## src/rtl/serial_adder_arbiter_if.sv

```systemverilog
// Request/response bundle for the two-requester bit-serial adder.
interface serial_adder_arbiter_if #(parameter int WIDTH = 8);
  logic             req0, req1;
  logic [WIDTH-1:0] a0, b0, a1, b1;
  logic             gnt0, gnt1;
  logic [WIDTH-1:0] sum;
  logic             cout;
  logic             done;
  logic             done_id;
  logic             busy;

  modport master (output req0, a0, b0, req1, a1, b1,
                  input  gnt0, gnt1, sum, cout, done, done_id, busy);
  modport slave  (input  req0, a0, b0, req1, a1, b1,
                  output gnt0, gnt1, sum, cout, done, done_id, busy);
endinterface

```

## src/rtl/serial_adder_arbiter.sv

```systemverilog
// One shared 1-bit full-add cell, time-multiplexed round-robin between two
// requesters; operands are consumed LSB first over WIDTH cycles.
module serial_adder_arbiter #(
  parameter int WIDTH = 8
) (
  input  logic                  clk,
  input  logic                  rst_n,
  serial_adder_arbiter_if.slave bus
);
  localparam int CW = (WIDTH > 1) ? $clog2(WIDTH) : 1;
  localparam logic [CW-1:0] LAST = CW'(WIDTH - 1);

  localparam logic [1:0] IDLE = 2'd0;
  localparam logic [1:0] ADD  = 2'd1;
  localparam logic [1:0] DONE = 2'd2;

  logic [1:0]       state_q, state_d;
  logic [WIDTH-1:0] a_q, a_d, b_q, b_d, res_q, res_d, sum_q, sum_d;
  logic [CW-1:0]    cnt_q, cnt_d;
  logic             carry_q, carry_d, ptr_q, ptr_d;
  logic             gnt0_q, gnt0_d, gnt1_q, gnt1_d;
  logic             cout_q, cout_d, done_q, done_d, id_q, id_d;

  logic win, h1, s, c_nxt;

  // Requester 1 wins when alone, or on a tie when requester 0 was served last.
  assign win   = bus.req1 & (~bus.req0 | ~ptr_q);
  assign h1    = a_q[0] ^ b_q[0];
  assign s     = h1 ^ carry_q;
  assign c_nxt = (a_q[0] & b_q[0]) | (carry_q & h1);

  always_comb begin
    state_d = state_q;
    a_d     = a_q;
    b_d     = b_q;
    res_d   = res_q;
    cnt_d   = cnt_q;
    carry_d = carry_q;
    ptr_d   = ptr_q;
    sum_d   = sum_q;
    cout_d  = cout_q;
    id_d    = id_q;
    gnt0_d  = 1'b0;
    gnt1_d  = 1'b0;
    done_d  = 1'b0;
    case (state_q)
      IDLE: if (bus.req0 | bus.req1) begin
        a_d     = win ? bus.a1 : bus.a0;
        b_d     = win ? bus.b1 : bus.b0;
        carry_d = 1'b0;
        cnt_d   = '0;
        ptr_d   = win;
        gnt0_d  = ~win;
        gnt1_d  = win;
        state_d = ADD;
      end
      ADD: begin
        a_d     = a_q >> 1;
        b_d     = b_q >> 1;
        res_d   = {s, res_q[WIDTH-1:1]};
        carry_d = c_nxt;
        cnt_d   = cnt_q + CW'(1);
        // Results are registered on the final bit so they appear with done.
        if (cnt_q == LAST) begin
          sum_d   = {s, res_q[WIDTH-1:1]};
          cout_d  = c_nxt;
          id_d    = ptr_q;
          done_d  = 1'b1;
          state_d = DONE;
        end
      end
      DONE:    state_d = IDLE;
      default: state_d = IDLE;
    endcase
  end

  always_ff @(posedge clk or negedge rst_n) begin
    if (!rst_n) begin
      state_q <= IDLE;
      a_q     <= '0;
      b_q     <= '0;
      res_q   <= '0;
      cnt_q   <= '0;
      carry_q <= 1'b0;
      ptr_q   <= 1'b1;
      sum_q   <= '0;
      cout_q  <= 1'b0;
      id_q    <= 1'b0;
      gnt0_q  <= 1'b0;
      gnt1_q  <= 1'b0;
      done_q  <= 1'b0;
    end else begin
      state_q <= state_d;
      a_q     <= a_d;
      b_q     <= b_d;
      res_q   <= res_d;
      cnt_q   <= cnt_d;
      carry_q <= carry_d;
      ptr_q   <= ptr_d;
      sum_q   <= sum_d;
      cout_q  <= cout_d;
      id_q    <= id_d;
      gnt0_q  <= gnt0_d;
      gnt1_q  <= gnt1_d;
      done_q  <= done_d;
    end
  end

  assign bus.gnt0    = gnt0_q;
  assign bus.gnt1    = gnt1_q;
  assign bus.sum     = sum_q;
  assign bus.cout    = cout_q;
  assign bus.done    = done_q;
  assign bus.done_id = id_q;
  assign bus.busy    = (state_q != IDLE);
endmodule

```

## src/flat_wrapper.sv

```systemverilog
// flat-port wrapper written by rule: the top's interface ports become plain ports
module serial_adder_arbiter_flat 
#(
  parameter int WIDTH = 8
)
  (clk, rst_n, bus_req0, bus_a0, bus_b0, bus_req1, bus_a1, bus_b1, bus_gnt0, bus_gnt1, bus_sum, bus_cout, bus_done, bus_done_id, bus_busy);
  serial_adder_arbiter_if #(.WIDTH(WIDTH)) bus_i ();
  input  logic clk;
  input  logic rst_n;
  input wire logic [$bits(bus_i.req0)-1:0] bus_req0;
  input wire logic [$bits(bus_i.a0)-1:0] bus_a0;
  input wire logic [$bits(bus_i.b0)-1:0] bus_b0;
  input wire logic [$bits(bus_i.req1)-1:0] bus_req1;
  input wire logic [$bits(bus_i.a1)-1:0] bus_a1;
  input wire logic [$bits(bus_i.b1)-1:0] bus_b1;
  output wire logic [$bits(bus_i.gnt0)-1:0] bus_gnt0;
  output wire logic [$bits(bus_i.gnt1)-1:0] bus_gnt1;
  output wire logic [$bits(bus_i.sum)-1:0] bus_sum;
  output wire logic [$bits(bus_i.cout)-1:0] bus_cout;
  output wire logic [$bits(bus_i.done)-1:0] bus_done;
  output wire logic [$bits(bus_i.done_id)-1:0] bus_done_id;
  output wire logic [$bits(bus_i.busy)-1:0] bus_busy;
  assign bus_i.req0 = bus_req0;
  assign bus_i.a0 = bus_a0;
  assign bus_i.b0 = bus_b0;
  assign bus_i.req1 = bus_req1;
  assign bus_i.a1 = bus_a1;
  assign bus_i.b1 = bus_b1;
  assign bus_gnt0 = bus_i.gnt0;
  assign bus_gnt1 = bus_i.gnt1;
  assign bus_sum = bus_i.sum;
  assign bus_cout = bus_i.cout;
  assign bus_done = bus_i.done;
  assign bus_done_id = bus_i.done_id;
  assign bus_busy = bus_i.busy;
  serial_adder_arbiter #(.WIDTH(WIDTH)) u_core (.clk(clk), .rst_n(rst_n), .bus(bus_i));
endmodule
```

## config.mk

```make
export PLATFORM = asap7
export DESIGN_NAME = serial_adder_arbiter_flat
export DESIGN_NICKNAME = d
export VERILOG_FILES = /design/src/rtl/serial_adder_arbiter_if.sv /design/src/rtl/serial_adder_arbiter.sv /design/src/flat_wrapper.sv
export SDC_FILE = /design/constraint.sdc
export NUM_CORES = 1
export LEC_CHECK = 0
export BUFFER_PORTS_ARGS = -buffer_cell BUFx2_ASAP7_75t_R
export CORE_UTILIZATION = 56
export CORNER = WC
export CTS_CLUSTER_DIAMETER = 15
export CTS_CLUSTER_SIZE = 8
export DETAILED_ROUTE_END_ITERATION = 12
export HOLD_SLACK_MARGIN = 15.0
export PLACE_DENSITY = 0.82
export SLEW_MARGIN = 20
export SYNTH_ARGS = -nofsm -noshare
export SYNTH_HDL_FRONTEND = slang
export SYNTH_SLANG_ARGS = --single-unit
```

## constraint.sdc

```tcl
# times in ps, capacitances in fF
create_clock -name clk -period 538 [get_ports clk]
set_clock_uncertainty 10 [all_clocks]
set_input_delay 80.7 -clock clk [delete_from_list [all_inputs] [get_ports clk]]
set_output_delay 80.7 -clock clk [all_outputs]
set_load 5 [all_outputs]
```

Word-level counts from Yosys, hierarchy flattened
Index checks and enable logic that the tools add are counted.
Widths: inputs -> output; s select.
{"block": "word_totals", "ff_bits": 44, "input_bits": 36, "out_inout_bits": 14, "wordCells": 55}
{"block": "classes", "addsub": 1, "n_eq_ne": 4, "muxes": 19, "bitwise": 11, "reduce_logical": 7}
{"operator": "$mux 8", "n": 4}
{"operator": "$pmux 8 s2", "n": 2}
{"operator": "$reduce_and 2->1", "n": 4}
{"operator": "$mux 1", "n": 7}
{"operator": "$pmux 3 s2", "n": 1}
{"operator": "$mux 2", "n": 2}
{"operator": "$ne 2x1->1 const B", "n": 2}
{"operator": "$pmux 2 s2", "n": 1}
{"operator": "$reduce_bool 2->1", "n": 2}
{"operator": "$add 3x1->3 const B", "n": 1}
{"operator": "$and 1x1->1", "n": 3}
{"operator": "$eq 3x3->1 const B", "n": 1}
{"operator": "$mux 3", "n": 1}
{"operator": "$not 1->1", "n": 3}
{"operator": "$or 1x1->1", "n": 3}
{"operator": "$eq 2x1->1 const B", "n": 1}
{"operator": "$logic_not 2->1", "n": 1}
{"operator": "$pmux 1 s2", "n": 1}
{"operator": "$xor 1x1->1", "n": 2}

Longest topological paths before layout
Gate-level depths: netlist of run 1.
{"block": "logic_depth", "word_depth": 6, "depth_mapped": 6, "depth_no_buf": 4}

Least setup slack after synthesis of run 1
Ideal clock, no wire load.
{"block": "synth_timing", "path_kind": "register to register", "from": "register u_core.state_q[1]", "to": "register u_core.b_q[2]", "setup_ps": 13.8, "arrival_ps": 334.1, "t_required_ps": 514.2, "slack_ps": 180.1, "stages_incl_launch_ff": 5, "n_path_buf": 1, "synth_period_minus_slack_ps": 357.9, "path_cell_list": "DFFASRHQNx1 > NAND2x2 > NOR2x2 > BUFx3 > AO222x2"}
{"block": "synth_via", "elab_chain_cells": 3, "word_cells_on_any_way": 6, "cone_classes": "eq/ne (2); mux (1); reduce/logical (3)"}
{"element": "start, declared", "line": "serial_adder_arbiter.sv:17", "source": "logic [1:0] state_q, state_d;"}
{"element": "start signal, assigned", "line": "serial_adder_arbiter.sv:93", "source": "state_q <= state_d;"}
{"element": "$logic_not 2->1 / $eq 2x1->1 (equally long branches)", "line": "serial_adder_arbiter.sv:46", "source": "case (state_q)"}
{"element": "$ne 2x1->1 (no line) / $reduce_bool 2->1 (equally long branches)"}
{"element": "$reduce_and 2->1 (no line)"}
{"element": "end signal, assigned", "line": "serial_adder_arbiter.sv:81", "source": "b_q <= '0;"}
{"element": "end signal, assigned", "line": "serial_adder_arbiter.sv:95", "source": "b_q <= b_d;"}
{"element": "end, declared", "line": "serial_adder_arbiter.sv:18", "source": "logic [WIDTH-1:0] a_q, a_d, b_q, b_d, res_q, res_d, sum_q, sum_d;"}
Parallel ways exist; a longest one is shown, timed or not.
A chain may end at the register's enable or synchronous reset.

Final worst setup path of run 1
{"block": "layout_timing", "from": "register u_core.state_q[1]", "to": "output bus_busy"}
{"block": "layout_via", "elab_chain_cells": 1}
{"element": "$reduce_bool 2->1", "line": "serial_adder_arbiter.sv:115", "source": "assign bus.busy = (state_q != IDLE);"}
{"element": "end, declared", "line": "flat_wrapper.sv:22", "source": "output wire logic [$bits(bus_i.busy)-1:0] bus_busy;"}
No other way between the ends.

==> qor.txt, run 1 <==
Outcome: completed
Final standard cell count with taps included and fillers excluded: 340
Number of distinct library cell variants in the gate-level netlist after synthesis: 28
Synthesized area per cell: 0.1586 µm²
Wire length of the first global-routing pass: 905 µm
Cell-by-cell listing of the critical path: NAND2x2 -> BUFx2
Worst min path class: in -> async
Final HPWL from detailed placement: 421.3 µm
Max stage delay cell, worst path: DFFASRHQNx1_ASAP7_75t_R
Cell row count: 27
Worst IR Drop VDD: 2474 µV
Width of the die: 9.507 µm
Clock network latency to the later pin of the worst-skew pair: 80 ps
Post-layout min period: 426.8 ps
Core Region: 54.33 µm²
Sequential area share after synthesis: 0.5164
Warnings, synthesis: 1
Maximum number of pins on one net before global-route repair: 32
Setup tns final: 0 ps
Worst setup SP type: register
Dominant synthesized flop cell: DFFASRHQNx1_ASAP7_75t_R
Final worst-path cycle share: 0.7933
RePlAce Congestion: 0.5475
Buffer cell driving the clock tree root: BUFx2_ASAP7_75t_R
Post-synthesis async set-or-reset flop share: 1.000
Clock Pin Slew Worst Setup and Hold Paths: 58 ps
Global route total overflow: 0
Worst Setup Path Type: reg -> out
Number of resized instances in the post-cts repair step: 0
Largest fanout of any net on the critical path: 7
Number of buffers inserted by post-CTS setup repair: 0
Post-DR wirelength/cell: 1.671 µm
Depth of the most critical reg-to-reg path: 3
Clock buffer count from CTS: 5
Average via count per standard cell: 6.488
Clock tree sinks: 43
Vertical extent of the die: 9.507 µm
CTS Hold Buffers Added: 0
FF-to-FF End: u_core.bus.done_id$_DFFE_PN0P_
Post-placement cell area: 37.21 µm²
Cell area after synthesis: 31.57 µm²
RSZ-0062 raised after global routing: false
Endpoint class of the critical path: output pin
Vias: 2206
Total length of routed wires: 568 µm
Reg-to-reg setup timing slack: 143 ps
Fraction of final layout cells sized beyond drive strength 1: 0.3881
TritonCTS clock tree: done
Floorplan die area: 90.38 µm²
Antenna Diode Count: 0
Achievable frequency: 2.343 GHz
Drt initial violations: 106
Worst Max-Slew Pin Slew: 216.7 ps
Antenna-violating nets left: 0
Mapped Cells: 199
Data required time of the worst path: 447 ps
H-tree Lvls: 2
Starting density of the core: 0.5811
IO Count: 50
Final hold vios: 0
Final setup violation count: 0
Area Overhead vs Synth: 20.46%
Final-stage net count: 322
First-pass iteration count of the detailed router: 4
Vias in the first global route: 2009
Relative slew margins: 0.3227
Quantity of I/O buffers inserted on ports: 49
Fin. max-slew vios: 0
FF+latch count, synth: 43
Delay of the slowest critical-path stage: 141 ps
Post-route cell area: 38.02 µm²
Post-layout util: 0.6999
Power density of the placed cells: 9134 mW/mm²
LEAKAGE: 316.3 nW
Number of max-cap violations: 0
Worst r2r src: u_core.cnt_q[0]$_DFFE_PN0P_
GRT Util Overall: 0.07900
Post-route DRC: 0
Maximum buffer depth of the clock tree: 2
Critical Path AT: 336 ps
Cell count after placement: 332
-- registers in the layout, summed over array words and instances (netlist names) --
register            flops
u_core.bus.done_id      1
u_core.bus.cout         1
u_core.cnt_q            3
u_core.bus.gnt0         1
u_core.ptr_q            1
u_core.bus.done         1
u_core.a_q              8
u_core.carry_q          1
u_core.res_q            7
u_core.bus.gnt1         1
u_core.b_q              8
u_core.state_q          2
u_core.bus.sum          8
-- cell families (layout without fill, tap and decap cells) --
| group | Yosys count | count (layout) | synth area share |
|---|---|---|---|
| compound gates | 75 | 75 | 0.2855 |
| fa+ha+maj | 1 | 1 | 0.006467 |
| buf+inv | 50 | 95 | 0.09977 |
| flops | 43 | 43 | 0.5164 |
| other cells | 1 | 43 | 0.001386 |
| simple gates | 29 | 29 | 0.09053 |
-- how the worst max path moves through the flow --
stage                                             start                           to  depth (start not counted)
after global routing      u_core.state_q[1]$_DFFE_PN0P_                     bus_busy                          2
after detailed placement                       bus_req1  u_core.cnt_q[2]$_DFFE_PN0P_                          5
after CTS                 u_core.state_q[1]$_DFFE_PN0P_                     bus_busy                          2
final                     u_core.state_q[1]$_DFFE_PN0P_                     bus_busy                          2
after floorplan           u_core.state_q[1]$_DFFE_PN0P_    u_core.b_q[2]$_DFFE_PN0P_                          4
after global placement                         bus_req1  u_core.cnt_q[2]$_DFFE_PN0P_                          5
-- cell usage after synthesis, drive strengths merged, types with 2 or more instances --
cell type / count / area, µm²
DFFASRHQN: 43 / 16.30
OA211: 16 / 1.866
AO22: 2 / 0.2624
BUF: 16 / 1.633
NOR2: 3 / 0.3791
AO21: 18 / 1.575
OAI21: 2 / 0.2333
OAI22: 2 / 0.2916
AOI21: 7 / 0.8165
INV: 34 / 1.516
NAND2: 13 / 1.254
OA21: 12 / 1.225
AND3: 9 / 0.8019
AND2: 2 / 0.1750
AO222: 14 / 2.449
-- cell usage in the layout, fill, tap and decap left out, types with 2 or more instances in the layout --
cell type	n
INVx1_ASAP7_75t_R	33
NOR2x2_ASAP7_75t_R	2
NAND2x2_ASAP7_75t_R	2
OA211x2_ASAP7_75t_R	16
NAND2x1_ASAP7_75t_R	11
AND3x1_ASAP7_75t_R	8
AO222x2_ASAP7_75t_R	14
INVx3_ASAP7_75t_R	2
OAI21x1_ASAP7_75t_R	2
BUFx2_ASAP7_75t_R	58
OAI22x1_ASAP7_75t_R	2
OA21x2_ASAP7_75t_R	12
AO22x1_ASAP7_75t_R	2
AO21x1_ASAP7_75t_R	18
DFFASRHQNx1_ASAP7_75t_R	43
TIEHIx1_ASAP7_75t_R	43
AND2x2_ASAP7_75t_R	2
AOI21x1_ASAP7_75t_R	7
-- routing by layer --
| metal | routed length [µm] | global-route usage | vias up |
|---|---|---|---|
| M7 | 0 | 0 | - |
| M1 | - | - | 823 |
| M3 | 278 | 0.1483 | 168 |
| M2 | 185 | 0.1780 | 1181 |
| M4 | 69 | 0.03353 | 34 |
| M6 | 0 | 0 | 0 |
| M5 | 35 | 0.03071 | 0 |
-- report_power, final --
part	internal [mW]	switching, mW
combinational	0.0737	0.0910
clock	0.0191	0.0233
sequential	0.119	0.0204
-- cell type report --
type / instances / area [µm²]
inverters: 34 / 1.516
multi-input cells: 105 / 12.07
repair buffers: 53 / 3.864
clock buffers: 7 / 0.7436
fillers: 306 / 16.30
flip-flops and latches: 43 / 16.30
clock inverters: 1 / 0.07290
well taps: 54 / 1.575
tie cells: 43 / 1.881
-- metrics by stage --
stage | total power [mW] | hold WS [ps] | setup WS [ps]
after floorplan | 0.2864 | 27.86 | 180.1
after global placement | 0.3043 | 77.34 | 126.1
after detailed placement | 0.3076 | 78.08 | 120.0
after CTS | 0.3481 | 17.93 | 109.0
after global routing | 0.3591 | 17.15 | 97.74
final | 0.3473 | 14.78 | 111.2
-- critical path: cells and delay by family, from the launching register on --
family        cells  cell delay (ps)
simple gates      1               58
flops             1              141
buf+inv           1               56
Note: power is estimated with default switching activity, not from simulation.
==> inputs of run 2 (changes only) <==
--- a/config.mk
+++ b/config.mk
@@ -6,13 +6,13 @@
 export NUM_CORES = 1
 export LEC_CHECK = 0
 export BUFFER_PORTS_ARGS = -buffer_cell BUFx2_ASAP7_75t_R
-export CORE_UTILIZATION = 56
+export CORE_UTILIZATION = 50
 export CORNER = WC
 export CTS_CLUSTER_DIAMETER = 15
 export CTS_CLUSTER_SIZE = 8
 export DETAILED_ROUTE_END_ITERATION = 12
 export HOLD_SLACK_MARGIN = 15.0
-export PLACE_DENSITY = 0.82
+export PLACE_DENSITY = 0.78
 export SLEW_MARGIN = 20
 export SYNTH_ARGS = -nofsm -noshare
 export SYNTH_HDL_FRONTEND = slang
==> constraint.sdc (replaced) <==
# times in ps, capacitances in fF
create_clock -name clk -period 350 [get_ports clk]
set_clock_uncertainty 10 [all_clocks]
set_input_delay 52.5 -clock clk [delete_from_list [all_inputs] [get_ports clk]]
set_output_delay 52.5 -clock clk [all_outputs]
set_load 5 [all_outputs]
==> run 2 against run 1 <==
  * Combinational power rose by 73%
  * First-iteration DRC count fell by 37%
  * Critical path type is now reg -> reg
  * Global-route usage fell by 0.65 points
  * Setup slack got worse by 110 ps
==> qor.txt, run 2 (synthesized netlist as in run 1, its figures left out) <==
Drt initial violations: 67
Clock network fraction of design power: 0.115
Logic gate share of total power: 0.511
Post-route DRC: 0
Antenna-violating nets left: 0
Clock tree sinks: 43
Setup tns final: 0 ps
Core Region: 61.73 µm²
Global route total overflow: 0
Data required time of the worst path: 393 ps
Worst IR Drop VDD: 4048 µV
Vias: 2317
Total length of routed wires: 560 µm
Sequential Area: 16.30 µm²
Maximum buffer depth of the clock tree: 2
RePlAce Congestion: 0.5786
Relative slew margins: 0.6237
Post-route cell area: 40.30 µm²
Number of max-cap violations: 0
Wire length of the first global-routing pass: 945 µm
Starting density of the core: 0.5113
Power dissipated by switching net loads: 211.4 µW
Start point of the critical path: u_core.b_q[0]$_DFFE_PN0P_
Final HPWL from detailed placement: 432.8 µm
Worst r2r src: u_core.b_q[0]$_DFFE_PN0P_
Worst Setup Slack, final: 5.995 ps
Worst Max-Slew Pin Slew: 120.4 ps
Fin. max-slew vios: 0
Largest fanout of any net on the critical path: 2
Maximum number of pins on one net before global-route repair: 27
Worst setup SP type: register
LEAKAGE: 358.0 nW
Reg-to-reg setup timing slack: 6 ps
Fraction of final layout cells sized beyond drive strength 1: 0.4387
Final-stage net count: 346
Post-layout min period: 344.0 ps
Critical Path AT: 387 ps
Endpoint class of the critical path: register
Internal power: 345.9 µW
Post-placement cell area: 38.55 µm²
Power density of the placed cells: 13840 mW/mm²
Final setup violation count: 0
Clock Pin Slew Worst Setup and Hold Paths: 57 ps
Worst min path class: in -> async
Worst Setup Path Type: reg -> reg
TritonCTS clock tree: done
IO Count: 50
Share of total power consumed by net switching: 0.3791
Most common cell after layout, fill and taps aside: BUFx2_ASAP7_75t_R
RSZ-0062 raised after global routing: true
Cell row count: 29
Post-DR wirelength/cell: 1.522 µm
Number of inserted filler cells in the final layout: 330
Setup Slack @ Placement: 14.51 ps
Total area of multi-input combinational cells: 12.13 µm²
GRT Util Overall: 0.07254
FF-to-FF End: u_core.bus.sum[7]$_DFFE_PN0P_
Floorplan die area: 98.90 µm²
Worst hold slack after final layout: 20.67 ps
Average via count per standard cell: 6.296
Depth of the most critical reg-to-reg path: 4
Register share of total power: 0.374
Clock network latency to the later pin of the worst-skew pair: 79 ps
H-tree Lvls: 2
Achievable frequency: 2.907 GHz
Quantity of I/O buffers inserted on ports: 49
Vertical extent of the die: 9.945 µm
Antenna Diode Count: 0
First-pass iteration count of the detailed router: 4
Area Overhead vs Synth: 27.67%
Clock buffer count from CTS: 5
Outcome: completed
Final hold vios: 0
Commonest cells after routing, fill and taps aside: 71 x BUFx2_ASAP7_75t_R, 43 x DFFASRHQNx1_ASAP7_75t_R, 43 x TIEHIx1_ASAP7_75t_R
Width of the die: 9.945 µm
Final worst-path cycle share: 0.9829
Buffer cell driving the clock tree root: BUFx2_ASAP7_75t_R
Vias in the first global route: 2220
run 2: final cells by class:
type | count | area share
Tie cell | 43 | 0.04667
Timing Repair Buffer | 77 | 0.1476
Clock buffer | 7 | 0.01845
Tap cell | 58 | 0.04197
Sequential cell | 43 | 0.4045
Multi-Input combinational cell | 105 | 0.3010
Clock inverter | 1 | 0.001809
Inverter | 34 | 0.03799
run 2: what timing repair did:
item / 4_1_cts / 5_1_grt
hold endpoints to repair: 20 / 0
setup endpoints to repair: 1 / 16
setup buffers: 4 / 0
resized for setup: 3 / 5
pin swaps: 1 / 1
cloned: 0 / 0
hold buffers: 7 / 0
run 2: worst max path at each step:
stage	slack [ps]	to	cells past startpoint
after floorplan	2	u_core.b_q[2]$_DFFE_PN0P_	4
after global placement	18	u_core.cnt_q[1]$_DFFE_PN0P_	4
after detailed placement	15	u_core.cnt_q[1]$_DFFE_PN0P_	4
after CTS	-12	u_core.cnt_q[1]$_DFFE_PN0P_	5
after global routing	-2	bus_busy	3
final	6	u_core.bus.sum[7]$_DFFE_PN0P_	4
run 2: power by group through the flow:
stage / Combinational [mW] / Clock [mW] / Sequential (mW)
floorplan: 0.231 / 0 / 0.210
global placement: 0.272 / 0 / 0.212
detailed placement: 0.275 / 0 / 0.213
CTS: 0.282 / 0.0644 / 0.209
global route: 0.299 / 0.0676 / 0.212
finish: 0.285 / 0.0640 / 0.209
run 2: metrics by stage:
step	total power, mW	instances	util
floorplan	0.4413	241	-
global placement	0.4833	350	0.6245
detailed placement	0.4874	350	0.6245
CTS	0.5550	368	0.6507
global route	0.5778	368	0.6528
finish	0.5576	368	0.6528
run 2: critical path: stages (launching register included):
cell                     delay (ps)
DFFASRHQNx1_ASAP7_75t_R         102
INVx1_ASAP7_75t_R                34
FAx1_ASAP7_75t_R                 99
NAND2x1_ASAP7_75t_R              37
OA21x2_ASAP7_75t_R               36
run 2: layer usage:
layer  GRT usage  wire (µm)  vias up
M2        0.1656        188     1225
M1             -          -      871
M5       0.03322         40        0
M4       0.02068         70       38
M3        0.1381        261      183
M7             0          0        -
M6             0          0        0
==> inputs of run 3 (changes only) <==
--- a/config.mk
+++ b/config.mk
@@ -5,14 +5,15 @@
 export SDC_FILE = /design/constraint.sdc
 export NUM_CORES = 1
 export LEC_CHECK = 0
+export ABC_AREA = 1
 export BUFFER_PORTS_ARGS = -buffer_cell BUFx2_ASAP7_75t_R
-export CORE_UTILIZATION = 50
+export CORE_UTILIZATION = 51
 export CORNER = WC
 export CTS_CLUSTER_DIAMETER = 15
 export CTS_CLUSTER_SIZE = 8
 export DETAILED_ROUTE_END_ITERATION = 12
 export HOLD_SLACK_MARGIN = 15.0
-export PLACE_DENSITY = 0.78
+export PLACE_DENSITY = 0.75
 export SLEW_MARGIN = 20
 export SYNTH_ARGS = -nofsm -noshare
 export SYNTH_HDL_FRONTEND = slang
==> run 3 against run 2 <==
  * The run now ends with setup timing unresolved
  * Clock power decreased by 3%
  * Largest cell class is now multi-input gates
  * Die area rose by 14%
  * Critical path depth down 1
  * Critical path type is now reg -> out
  * First-iteration DRC count fell by 15%
  * Via count increased by 16%
  * Power rose by 9.4%
==> qor.txt, run 3 <==
Outcome: finished, violations left
Violated checks: setup timing
Worst r2r src: u_core.state_q[1]$_DFFE_PN0P_
Grt peak-use layer: M3
Critical Path AT: 291 ps
Clock network latency to the later pin of the worst-skew pair: 83 ps
Final-stage net count: 469
Post-layout util: 0.6916
Vias in the first global route: 2695
Width of the die: 10.63 µm
Worst Max-Slew Pin Slew: 146.4 ps
Start point of the critical path: u_core.state_q[0]$_DFFE_PN0P_
Post-synth top area cell: DFFASRHQNx1_ASAP7_75t_R
Portion of synthesized cell area occupied by the leading cell type: 0.4288
Worst Setup Slack, final: -3.434 ps
Most frequent cell after synthesis: INVx1_ASAP7_75t_R
Synthesized area per cell: 0.1353 µm²
Depth of the most critical reg-to-reg path: 5
Worst setup SP type: register
Final hold vios: 0
Crit path buffers/inverters: 2
M3 track demand over resource: 0.1691
Core Region: 71.86 µm²
Average via count per standard cell: 5.451
Post-layout min period: 353.4 ps
Relative slew margins: 0.5425
Dominant synthesized flop cell: DFFASRHQNx1_ASAP7_75t_R
Setup Slack @ Placement: 4.200 ps
Delay of the slowest critical-path stage: 108 ps
Maximum number of pins on one net before global-route repair: 22
Source of the worst hold timing path: bus_req1
IO Count: 50
Hold Path Cell Cnt: 5
Total area of multi-input combinational cells: 16.56 µm²
Worst IR Drop VDD: 4058 µV
Clock Pin Slew Worst Setup and Hold Paths: 64 ps
Final setup violation count: 1
LEAKAGE: 472.8 nW
Worst Setup Path Type: reg -> out
Power density of the placed cells: 12270 mW/mm²
Post-synthesis async set-or-reset flop share: 1.000
Post-DR wirelength/cell: 1.321 µm
Fin. max-slew vios: 0
Antenna-violating nets left: 0
Achievable frequency: 2.829 GHz
Family with the most delay on the worst path: flip-flops
Fraction of final layout cells sized beyond drive strength 1: 0.3303
Global route total overflow: 0
Number of inserted filler cells in the final layout: 410
Final worst-path cycle share: 1.010
Number of max-cap violations: 0
Endpoint class of the critical path: output pin
Number of distinct library cell variants in the gate-level netlist after synthesis: 21
RSZ-0062 raised after global routing: true
Quantity of I/O buffers inserted on ports: 49
Sink of the worst hold path: u_core.a_q[7]$_DFFE_PN0P_
First-pass iteration count of the detailed router: 3
Top cells by area in the synthesized netlist: DFFASRHQNx1_ASAP7_75t_R 43%, OAI21x1_ASAP7_75t_R 14%, AOI21x1_ASAP7_75t_R 8.9%
Cell area after synthesis: 38.01 µm²
Floorplan die area: 113.1 µm²
Area Overhead vs Synth: 30.76%
Buffer cell driving the clock tree root: BUFx2_ASAP7_75t_R
Largest fanout of any net on the critical path: 3
Most common cell after layout, fill and taps aside: BUFx2_ASAP7_75t_R
RePlAce Congestion: 0.5231
GRT Util Overall: 0.07701
FF+latch count, synth: 43
Mapped Cells: 281
H-tree Lvls: 2
Max stage delay cell, worst path: DFFASRHQNx1_ASAP7_75t_R
Sequential Area: 16.30 µm²
Data required time of the worst path: 288 ps
Post-route DRC: 0
Vertical extent of the die: 10.63 µm
FF-to-FF End: u_core.bus.sum[7]$_DFFE_PN0P_
Worst min path class: in -> reg
M4 usage: 0.03029
Wire length of the first global-routing pass: 1.120 mm
TritonCTS clock tree: done
M2 Use GR: 0.1525
Warnings, synthesis: 1
Cell-by-cell listing of the critical path: BUFx3 -> NAND2x2 -> BUFx6f
Final HPWL from detailed placement: 492.8 µm
Clock tree sinks: 43
Total length of routed wires: 654 µm
Vias: 2698
Commonest cells in the netlist: 67 x INVx1_ASAP7_75t_R, 47 x OAI21x1_ASAP7_75t_R, 43 x DFFASRHQNx1_ASAP7_75t_R
Reg-to-reg setup timing slack: 3 ps
Drt initial violations: 57
Clock buffer count from CTS: 5
Antenna Diode Count: 0
Maximum buffer depth of the clock tree: 2
Sequential area share after synthesis: 0.4288
Cell row count: 31
Commonest cells after routing, fill and taps aside: 108 x BUFx2_ASAP7_75t_R, 67 x INVx1_ASAP7_75t_R, 47 x OAI21x1_ASAP7_75t_R
Starting density of the core: 0.5289
## run 3: layout make-up
type / instances / share of cell area
repair buffers: 117 / 0.1880
multi-input cells: 153 / 0.3332
clock buffers: 6 / 0.01144
well taps: 62 / 0.03637
tie cells: 43 / 0.03784
flip-flops and latches: 43 / 0.3280
clock inverters: 2 / 0.003520
inverters: 69 / 0.06160
## run 3: worst max-delay path by stage
stage | endpoint | slack (ps) | cells after the start
5_1_grt | bus_busy | -17 | 3
4_1_cts | bus_busy | -5 | 3
6_report | bus_busy | -3 | 3
3_5_place_dp | u_core.a_q[5]$_DFFE_PN0P_ | 4 | 5
3_3_place_gp | u_core.a_q[6]$_DFFE_PN0P_ | 11 | 5
2_1_floorplan | u_core.b_q[0]$_DFFE_PN0P_ | 4 | 7
## run 3: cell families (layout without fill, tap and decap cells)
kind of cell             count (synthesis)  count (layout)  synth area share
AO/OA/AOI/OAI                           87              87            0.2589
buffers and inverters                   84             194            0.1343
AND/OR/NAND/NOR                         65              65            0.1715
flip-flops                              43              43            0.4288
adder cells (fa/ha/maj)                  1               1          0.005370
other                                    1              43          0.001151
## run 3: metal layers
layer / vias to the layer above / wire (µm)
M5: 0 / 28
M7: - / 0
M4: 32 / 57
M2: 1451 / 214
M6: 0 / 0
M1: 1102 / -
M3: 113 / 354
## run 3: report_power, final
part           leakage (nW)  total [mW]  switching, mW  internal (mW)
logic                   368       0.345          0.206          0.139
registers              93.4       0.202         0.0295          0.173
clock network          11.8      0.0620         0.0386         0.0234
total                   473       0.610          0.274          0.336
## run 3: tightest hold or removal path: stages
cell	delay [ps]
BUFx2_ASAP7_75t_R	27
OAI21x1_ASAP7_75t_R	16
INVx1_ASAP7_75t_R	19
OAI21x1_ASAP7_75t_R	20
OAI21x1_ASAP7_75t_R	12
## run 3: timing repair
| item | CTS | global route |
|---|---|---|
| cloned | 0 | 1 |
| endpoints found under the hold margin | 38 | 0 |
| hold buffers | 41 | 0 |
| setup buffers | 2 | 5 |
| resized for setup | 8 | 8 |
| endpoints found under the setup margin | 8 | 26 |
## run 3: metrics by stage
step                cells  hold WS [ps]  power (mW)  instance area, µm²  TNS, ps
floorplan             323       -0.3424      0.4838               39.85        0
CTS                   489         19.07      0.5988               49.06   -5.747
finish                495         19.61      0.6098               49.70   -3.434
detailed placement    439         73.34      0.5258               45.07        0
global placement      439         70.11      0.5206               45.07        0
global route          495         19.40      0.6350               49.70   -101.8
